[config.mk]
export PLATFORM = asap7
export DESIGN_NAME = inst_fetch_flat
export DESIGN_NICKNAME = d
export VERILOG_FILES = /design/src/rtl/inst_fetch_if.sv /design/src/rtl/inst_fetch.sv /design/src/flat_wrapper.sv
export SDC_FILE = /design/constraint.sdc
export NUM_CORES = 1
export LEC_CHECK = 0
export ABC_AREA = 0
export BUFFER_PORTS_ARGS = -buffer_cell BUFx2_ASAP7_75t_R
export CORE_MARGIN = 1.5
export CORE_UTILIZATION = 55
export CORNER = TC
export CTS_CLUSTER_DIAMETER = 10
export DETAILED_ROUTE_END_ITERATION = 16
export GPL_ROUTABILITY_DRIVEN = 0
export PLACE_DENSITY = 0.82
export REMOVE_ABC_BUFFERS = 1
export SETUP_SLACK_MARGIN = 5.0
export SYNTH_ARGS = -nofsm -noshare
export SYNTH_HDL_FRONTEND = slang
export SYNTH_SLANG_ARGS = --single-unit
[constraint.sdc]
# times in ps, capacitances in fF
create_clock -name clk -period 660 [get_ports clk]
set_input_delay 132 -clock clk [delete_from_list [all_inputs] [get_ports clk]]
set_output_delay 132 -clock clk [all_outputs]
set_load 2 [all_outputs]
[src/rtl/inst_fetch_if.sv]
// inst_fetch_if: fetch-unit bus bundling memory, cpu handshake, branch flags and status.
interface inst_fetch_if #(parameter int ADDR_W = 8);
    logic              enable;
    logic [ADDR_W-1:0] mem_addr;
    logic [15:0]       mem_data;
    logic [15:0]       d_inst;
    logic              run;
    logic              done;
    logic              flag_eq;
    logic              flag_gt;
    logic              flag_lt;
    logic [ADDR_W-1:0] pc;
    logic              busy;
    logic              fault;
    logic [15:0]       retired;
    modport master (
        input  enable, mem_data, done, flag_eq, flag_gt, flag_lt,
        output mem_addr, d_inst, run, pc, busy, fault, retired
    );
    modport slave (
        output enable, mem_data, done, flag_eq, flag_gt, flag_lt,
        input  mem_addr, d_inst, run, pc, busy, fault, retired
    );
endinterface

[src/rtl/inst_fetch.sv]
// inst_fetch: PC-holding fetch stage; issues each instruction with a run pulse,
// waits for done, resolves format-10 branches and advances the PC.
module inst_fetch #(
    parameter int ADDR_W  = 8,
    parameter int MEM_LAT = 1,
    parameter int TIMEOUT = 64
) (
    input  logic          clk,
    input  logic          reset,
    inst_fetch_if.master  bus
);
    typedef enum logic [2:0] {IDLE, FETCH, LOAD, ISSUE, WAIT, NEXT, FAULT} state_t;
    localparam int LW = MEM_LAT > 1 ? $clog2(MEM_LAT) : 1;
    localparam int WW = $clog2(TIMEOUT);
    state_t            state_q;
    logic [LW-1:0]     lat_cnt_q;
    logic [WW-1:0]     wait_cnt_q;
    logic [ADDR_W-1:0] pc_q, pc_d;
    logic [15:0]       d_inst_q, retired_q;
    logic              run_q, fault_q, taken;
    always_comb begin
        taken = (d_inst_q[1:0] == 2'b10) &&
                (d_inst_q[3:2] == 2'b00 ? bus.flag_eq :
                 d_inst_q[3:2] == 2'b01 ? bus.flag_gt :
                 d_inst_q[3:2] == 2'b10 ? bus.flag_lt : 1'b1);
        pc_d  = taken ? d_inst_q[ADDR_W+3:4] : pc_q + ADDR_W'(1);
    end
    always_ff @(posedge clk) begin
        if (reset) begin
            state_q    <= IDLE;
            lat_cnt_q  <= '0;
            wait_cnt_q <= '0;
            pc_q       <= '0;
            d_inst_q   <= '0;
            retired_q  <= '0;
            run_q      <= 1'b0;
            fault_q    <= 1'b0;
        end else begin
            run_q <= 1'b0;
            case (state_q)
                IDLE: if (bus.enable) begin
                    state_q   <= FETCH;
                    lat_cnt_q <= '0;
                end
                FETCH: if (lat_cnt_q == LW'(MEM_LAT - 1)) state_q <= LOAD;
                       else lat_cnt_q <= lat_cnt_q + LW'(1);
                // run is raised here so it is high exactly during the ISSUE cycle
                LOAD: begin
                    d_inst_q <= bus.mem_data;
                    run_q    <= 1'b1;
                    state_q  <= ISSUE;
                end
                ISSUE: begin
                    wait_cnt_q <= '0;
                    state_q    <= WAIT;
                end
                WAIT: if (bus.done) state_q <= NEXT;
                      else if (wait_cnt_q == WW'(TIMEOUT - 1)) begin
                          state_q <= FAULT;
                          fault_q <= 1'b1;
                      end else wait_cnt_q <= wait_cnt_q + WW'(1);
                NEXT: begin
                    retired_q <= retired_q + 16'd1;
                    pc_q      <= pc_d;
                    lat_cnt_q <= '0;
                    state_q   <= bus.enable ? FETCH : IDLE;
                end
                default: state_q <= FAULT;
            endcase
        end
    end
    assign bus.mem_addr = pc_q;
    assign bus.pc       = pc_q;
    assign bus.d_inst   = d_inst_q;
    assign bus.run      = run_q;
    assign bus.fault    = fault_q;
    assign bus.retired  = retired_q;
    assign bus.busy     = (state_q != IDLE) && (state_q != FAULT);
endmodule

[src/flat_wrapper.sv]
// flat-port wrapper written by rule: the top's interface ports become plain ports
module inst_fetch_flat 
#(
    parameter int ADDR_W  = 8,
    parameter int MEM_LAT = 1,
    parameter int TIMEOUT = 64
)
  (clk, reset, bus_enable, bus_mem_data, bus_done, bus_flag_eq, bus_flag_gt, bus_flag_lt, bus_mem_addr, bus_d_inst, bus_run, bus_pc, bus_busy, bus_fault, bus_retired);
  inst_fetch_if #(.ADDR_W(ADDR_W)) bus_i ();
  input  logic clk;
  input  logic reset;
  input wire logic [$bits(bus_i.enable)-1:0] bus_enable;
  input wire logic [$bits(bus_i.mem_data)-1:0] bus_mem_data;
  input wire logic [$bits(bus_i.done)-1:0] bus_done;
  input wire logic [$bits(bus_i.flag_eq)-1:0] bus_flag_eq;
  input wire logic [$bits(bus_i.flag_gt)-1:0] bus_flag_gt;
  input wire logic [$bits(bus_i.flag_lt)-1:0] bus_flag_lt;
  output wire logic [$bits(bus_i.mem_addr)-1:0] bus_mem_addr;
  output wire logic [$bits(bus_i.d_inst)-1:0] bus_d_inst;
  output wire logic [$bits(bus_i.run)-1:0] bus_run;
  output wire logic [$bits(bus_i.pc)-1:0] bus_pc;
  output wire logic [$bits(bus_i.busy)-1:0] bus_busy;
  output wire logic [$bits(bus_i.fault)-1:0] bus_fault;
  output wire logic [$bits(bus_i.retired)-1:0] bus_retired;
  assign bus_i.enable = bus_enable;
  assign bus_i.mem_data = bus_mem_data;
  assign bus_i.done = bus_done;
  assign bus_i.flag_eq = bus_flag_eq;
  assign bus_i.flag_gt = bus_flag_gt;
  assign bus_i.flag_lt = bus_flag_lt;
  assign bus_mem_addr = bus_i.mem_addr;
  assign bus_d_inst = bus_i.d_inst;
  assign bus_run = bus_i.run;
  assign bus_pc = bus_i.pc;
  assign bus_busy = bus_i.busy;
  assign bus_fault = bus_i.fault;
  assign bus_retired = bus_i.retired;
  inst_fetch #(.ADDR_W(ADDR_W), .MEM_LAT(MEM_LAT), .TIMEOUT(TIMEOUT)) u_core (.clk(clk), .reset(reset), .bus(bus_i));
endmodule
* Yosys cells after proc, flatten, opt, wreduce, memory -nomap -nowiden
Index checks and enable logic that the tools add are counted.
Widths: inputs -> output; s select.
** Word-level totals
- Register bits after elaboration :: 52
- Bits of input ports :: 23
- Output and inout bits :: 51
- Word-level logic and storage cells :: 56
** Cells by class
- Add/sub/neg operators :: 4
- Equal/unequal tests :: 15
- Multiplexer cells :: 17
- Bitwise logic cells :: 1
- Reduce and logical (&&, ||, !) cells :: 11
** Operator list (number)
- $pmux 3 s6 :: 1
- $add 16x1->16 const B :: 1
- $mux 3 :: 4
- $mux 6 :: 2
- $pmux 6 s2 :: 1
- $reduce_and 3->1 :: 3
- $add 8x1->8 const B :: 1
- $mux 8 :: 1
- $ne 2x2->1 const B :: 4
- $mux 1 :: 7
- $add 6x1->6 const B :: 1
- $eq 3x2->1 const B :: 2
- $eq 3x3->1 const B :: 2
- $eq 6x6->1 const B :: 1
- $reduce_bool 3->1 :: 2
- $eq 2x2->1 const B :: 2
- $eq 3x1->1 const B :: 1
- $logic_not 3->1 :: 1
- $ne 3x2->1 const B :: 1
- $ne 3x3->1 const B :: 1
- $pmux 1 s3 :: 1
- $eq 2x1->1 const B :: 1
- $logic_and 1x1->1 :: 2
- $logic_not 2->1 :: 1
- other kinds (4) :: 4

* Logic depth before layout (Yosys ltp)
Gate-level depths: netlist (run 1).
- Word-level depth :: 6
- Depth in mapped cells :: 7
- Gate-level depth less buffers :: 5

* Worst setup path before layout (run 1)
Ideal clock, no wire load.
- Path type :: input to register
- Start point :: input bus_flag_eq
- End point :: register u_core.pc_q[1] (netlist: u_core.bus.mem_addr[1])
- Setup time :: 21.4 ps
- Data arrival time :: 283.2 ps
- Data required time :: 638.6 ps
- Slack :: 355.4 ps
- Stages on the path :: 6
- Buffers on the path :: 1
- Path through :: NAND2x1 OA211x2 OR2x2 BUFx2 OR4x1 NAND3x1
** Between the ends
- Longest elaborated chain between the ends :: 3
** Ends and longest elaborated chain
- start: declaration :: line flat_wrapper.sv:15 : input wire logic [$bits(bus_i.flag_eq)-1:0] bus_flag_eq;
- $mux 1 :: line inst_fetch.sv:23 : (d_inst_q[3:2] == 2'b00 ? bus.flag_eq :
- $logic_and 1x1->1 :: line inst_fetch.sv:22 : taken = (d_inst_q[1:0] == 2'b10) &&
- $mux 8 :: line inst_fetch.sv:26 : pc_d = taken ? d_inst_q[ADDR_W+3:4] : pc_q + ADDR_W'(1);
- end signal: assignment :: line inst_fetch.sv:64 : pc_q <= pc_d;
- end: declaration :: line inst_fetch.sv:18 : logic [ADDR_W-1:0] pc_q, pc_d;
Every way passes these cells.
A chain may end at the register's enable or synchronous reset.

* Worst setup path in the final report (run 1)
- Start point :: register u_core.state_q[2]
- End point :: output bus_busy
** Between the ends
- Longest elaborated chain between the ends :: 2
- Elaborated cells between the ends (all ways) :: 3
- Those cells by class :: eq/ne: 1; reduce/logical: 2
** Ends and longest elaborated chain
- start: declaration :: line inst_fetch.sv:15 : state_t state_q;
- start signal: assignment :: line inst_fetch.sv:66 : state_q <= bus.enable ? FETCH : IDLE;
- $ne 3x3->1 / $reduce_bool 3->1 (equally long branches) :: line inst_fetch.sv:78 : assign bus.busy = (state_q != IDLE) && (state_q != FAULT);
- $logic_and 1x1->1 * :: line inst_fetch.sv:78
- end: declaration :: line flat_wrapper.sv:22 : output wire logic [$bits(bus_i.busy)-1:0] bus_busy;
Every way passes the cells marked *; elsewhere a longest branch is shown, timed or not.

==> metrics, run 1 <==
status=finished, final reports clean; Starting Density=0.574; number of fill cells in the layout=around 400; area leader, netlist=DFFHQNx1; crit path time final=about 360 ps; n_diodes=0; die boundary width=11.4 um; Leakage=41.9 nW; num rows=30; post-CTS setup repair buffer count=0; drt wl/cell=1.66 um; final instance area=between 40 and 50 sq um; final setup TNS=0 ps; clock root cell=BUFx2; CP Class=register to primary output; crit path max fanout=9; first-pass GRT wire length=1200 um; Final Hold Fails=0; Die ar.=131 sq um; final setup fails=0; routed vias=2889; First DRT Iteration DRCs=116; Netlist Area Pre-Place=about 40 sq um; synth-to-layout area growth=14.2%; Top FF cell, synth=DFFHQNx1; Final Net Count=about 400; RSZ-0062 raised after global routing=no; Slew @ Worst Pin=140 ps; vias in the first global route=2655; Residual DRC=0; Largest stage delay, worst path=89 ps; Post-CTS Resized=0; CP cell instances=XNOR2x2 -> NAND2x1 -> BUFx2; Worst-Skew Late Latency=57 ps; CTS Hold Buffers Added=0; WP data required=528 ps; total CTS buffers=5; vias per cell=roughly 6.6; post-synthesis register bit count=51; post-synthesis async set-or-reset flop share=0; Avg Inst Size Synth=0.123 sq um; GRT Total Usage=0.0670; synth top area cells=DFFHQNx1, INVx1, OR3x1; top cells by count, synth=INVx1, DFFHQNx1, OR3x1, NAND2x1, BUFx2; routed wire length=723 um; count leader, synth=INVx1; Yosys cell types=30; Synth warnings=1; Die Y-Extent=about 11 um; Seq/Total Area, Yosys=0.379; Slew Limit Fails=0; Crit path arrival time=230 ps; H-tree levels=2; I/O Pins=74; fraction of layout cells with a size suffix above 1=0.357; core area=around 70 sq um; slowest CP cell=DFFHQNx1; Max Freq=around 2800 MHz; Final Skew=between 5 and 6 ps; cells after synthesis=319; CTS tree=built; PortBufs=73; largest net degree at the start of global routing=36; antenna viol nets, final=0; Final period util=0.548; clk buf depth=2; First-pass DRT Iterations=3; PwrDens=4530 nW/um^2; HP Class=register to register; max_cap viols=0; dpl hpwl=roughly 550 um; Worst IR Drop VDD=0.00136 V; post-synth top area share=0.379; Critical Path End Type=primary output; Clock Sinks=51; total grt overflow=0; dpl cell area=44.2 sq um; relative slew slack=0.563; startpoint type of the worst setup path=register; Clock transition at path regs=45 ps
cell type report:
cell class	instances	area, sq um	area share
multi-input cells	185	19.6	0.439
flip-flops and latches	51	14.9	0.332
repair buffers	74	5.41	0.121
inverters	57	2.51	0.0560
well taps	60	1.75	0.0391
clock buffers	6	0.437	0.00978
clock inverters	2	0.146	0.00326
state kept, by name, summed over array words and instances, names as in the netlist:
name / count
u_core.bus.mem_addr: 8
u_core.bus.fault: 1
u_core.bus.d_inst: 16
u_core.bus.run: 1
u_core.bus.retired: 16
u_core.wait_cnt_q: 6
u_core.state_q: 3
power breakdown:
group / switching (mW) / total (mW) / internal [mW]
sequential: 0.00969 / 0.113 / 0.103
combinational: 0.0259 / 0.0501 / 0.0242
clock: 0.0292 / 0.0397 / 0.0106
critical path: cells and delay by family (launching register included):
| kind | cells | cell delay (ps) |
|---|---|---|
| XOR/XNOR | 1 | 48 |
| buffers and inverters | 1 | 25 |
| flip-flops | 1 | 89 |
| AND/OR/NAND/NOR | 1 | 10 |
placed cells by master (no fill, tap or decap), drive strengths merged:
| cell type | instances |
|---|---|
| AND3 | 12 |
| AND2 | 12 |
| AO211 | 1 |
| BUF | 80 |
| AOI21 | 2 |
| OR2 | 6 |
| OAI21 | 4 |
| INV | 59 |
| XNOR2 | 11 |
| OR3 | 26 |
| NAND2 | 23 |
| OA21 | 5 |
| OR4 | 14 |
| AO32 | 1 |
| OR5 | 4 |
| AOI211 | 4 |
| AOI22 | 2 |
| NOR2 | 13 |
| DFFHQN | 51 |
| AO221 | 5 |
| OA211 | 19 |
| AND4 | 5 |
| NAND3 | 4 |
| AO21 | 12 |
metrics by stage:
stage	setup WS [ps]	hold slack [ps]	cells	power, mW	utilization
final	298	64.7	435	0.203	0.656
after floorplan	337	64.8	293	0.151	-
after CTS	298	65.4	435	0.204	0.656
after global routing	292	70.3	435	0.209	0.656
after detailed placement	300	67.2	427	0.168	0.647
after global placement	303	66.8	427	0.167	0.647
cells by family (layout without fill, tap and decap cells):
family                    Yosys count  in the layout  share of synthesized area
AOI/OAI and AO/OA                  55             55                      0.168
buffers and inverters              83            139                      0.120
and+or+nand+nor                   119            119                      0.285
DFF                                51             51                      0.379
xor gates and xnor gates           11             11                     0.0476
path summary, 6_finish.rpt:
kind / start / to / slack (ps) / cells past startpoint
worst max-delay path: u_core.state_q[2] / bus_busy / 298 / 3
worst min-delay path: u_core.bus.fault / u_core.bus.fault / 65 / 2
worst max register to register: u_core.state_q[0] / u_core.bus.retired[11] / 335 / 5
worst min register to register: u_core.bus.fault / u_core.bus.fault / 65 / 2
routing by layer:
metal	global-route usage	routed length (um)	vias to the layer above
M4	0.0251	74	48
M7	0	0	-
M2	0.146	274	1499
M5	0.0228	29	0
M3	0.132	345	187
M6	0	0	0
M1	-	-	1155
No activity file was read; power rests on OpenSTA's default activity.
==> inputs of run 2 (changes only) <==
- CORE_UTILIZATION: 55 -> 49
- PLACE_DENSITY: 0.82 -> 0.78
- clock period: 660 -> 310 ps (I/O delays scaled with it)
==> run 2 against run 1 <==
  * Register-to-register slack got worse by 320 ps
  * Setup slack lost 280 ps
  * Clock skew is 1.5 ps higher
  * Combinational power rose by 140%
  * Sequential cell count did not move
  * Routed wire length is 3.2% higher
  * Sequential share of layout area shrank 0.93 points
==> metrics, run 2 (synthesis results as in run 1) <==
routed vias=2802; Final period util=0.940; Leakage=approximately 44 nW; clock root cell=BUFx2; Slew Limit Fails=0; overall power=0.474 mW; core area=77.0 sq um; placed insts=between 400 and 500; vias in the first global route=2717; antenna viol nets, final=0; First DRT Iteration DRCs=69; Die Y-Extent=11.9 um; crit path time final=slightly below 300 ps; Critical R2R Capture=u_core.bus.retired[11]; reg2reg setup slack=between 15 and 20 ps; worst slack, placed=around 20 ps; FF-to-FF path depth=5; Worst-Skew Late Latency=59 ps; most frequent cells in the layout=BUFx2, INVx1, DFFHQNx1, OR3x1, NAND2x1; CP cell instances=OR3x1 -> OR4x1 -> OR5x1 -> XNOR2x1 -> AND2x2; PortBufs=73; die boundary width=11.9 um; Clock Sinks=51; total CTS buffers=5; final setup TNS=0 ps; Final Util=0.598; CTS Hold Buffers Added=0; post-CTS setup repair buffer count=0; GRT Total Usage=0.0643; hold depth=2; largest net degree at the start of global routing=34; clk buf depth=2; routed wire length=between 700 and 800 um; WP data required=363 ps; H-tree levels=2; fraction of layout cells with a size suffix above 1=0.371; Max Freq=3430 MHz; Worst IR Drop VDD=~0.0038 V; CTS tree=built; relative slew slack=0.693; Starting Density=0.509; drt wl/cell=1.67 um; Largest stage delay, worst path=74 ps; dpl hpwl=566 um; CP Class=register to register; startpoint type of the worst setup path=register; Final Net Count=405; Clock transition at path regs=around 51 ps; First-pass DRT Iterations=2; crit path max fanout=13; n_diodes=0; synth-to-layout area growth=17.4%; max_cap viols=0; min-delay src=bus_mem_data[13]; hold_ws=25.2 ps; vias per cell=between 6 and 7; total grt overflow=0; Crit path arrival time=about 340 ps; commonest non-fill, non-tap cell in the layout=BUFx2; Residual DRC=0; first-pass GRT wire length=1200 um; Die ar.=143 sq um; PwrDens=10300 nW/um^2; Final Skew=7.43 ps; RSZ-0062 raised after global routing=no; dpl cell area=45.0 sq um; final cell count without fillers=~450; Post-CTS Resized=0; WHS Endpoint=u_core.bus.d_inst[13]; Slew @ Worst Pin=98.4 ps; num rows=32; slowest CP cell=OR4x1; I/O Pins=74; final worst setup slack=18.6 ps; final instance area=46.0 sq um; Final Hold Fails=0; HP Class=primary input to register; Critical Path End Type=register; final setup fails=0; status=finished, final reports clean; reg2reg start=u_core.bus.retired[2]
## run 2: how the worst max path moves through the flow
stage                                startpoint                      to  slack, ps  cells past startpoint
after global routing      u_core.bus.retired[2]  u_core.bus.retired[11]         13                      5
final                     u_core.bus.retired[2]  u_core.bus.retired[11]         19                      5
after CTS                 u_core.bus.retired[2]  u_core.bus.retired[11]         20                      5
after global placement    u_core.bus.retired[2]  u_core.bus.retired[11]         24                      5
after detailed placement  u_core.bus.retired[2]  u_core.bus.retired[11]         20                      5
after floorplan               u_core.state_q[0]  u_core.bus.retired[11]          9                      5
## run 2: layout make-up
type,count,area [sq um]
clock buffers,7,0.875
clock inverters,1,0.117
fillers,422,31.0
inverters,57,2.51
multi-input cells,185,19.6
flip-flops and latches,51,14.9
well taps,64,1.87
repair buffers,82,6.17
## run 2: worst max-delay path: cells and delay by family, from the launching register on
family | cells | cell delay, ps
xor+xnor | 1 | 15
flops | 1 | 73
simple gates | 4 | 196
## run 2: metal layers
metal	global-route usage	wire (um)	part of all wire
M7	0	0	0
M3	0.126	352	0.47
M2	0.137	276	0.37
M6	0	0	0
M4	0.0252	68	0.091
M5	0.0265	49	0.066
## run 2: power by group
group	leakage (nW)	switching, mW	internal, mW
Clock	1.28	0.0659	0.0540
Sequential	11.2	0.0135	0.219
Combinational	31.6	0.0642	0.0565
Total	44.1	0.144	0.330
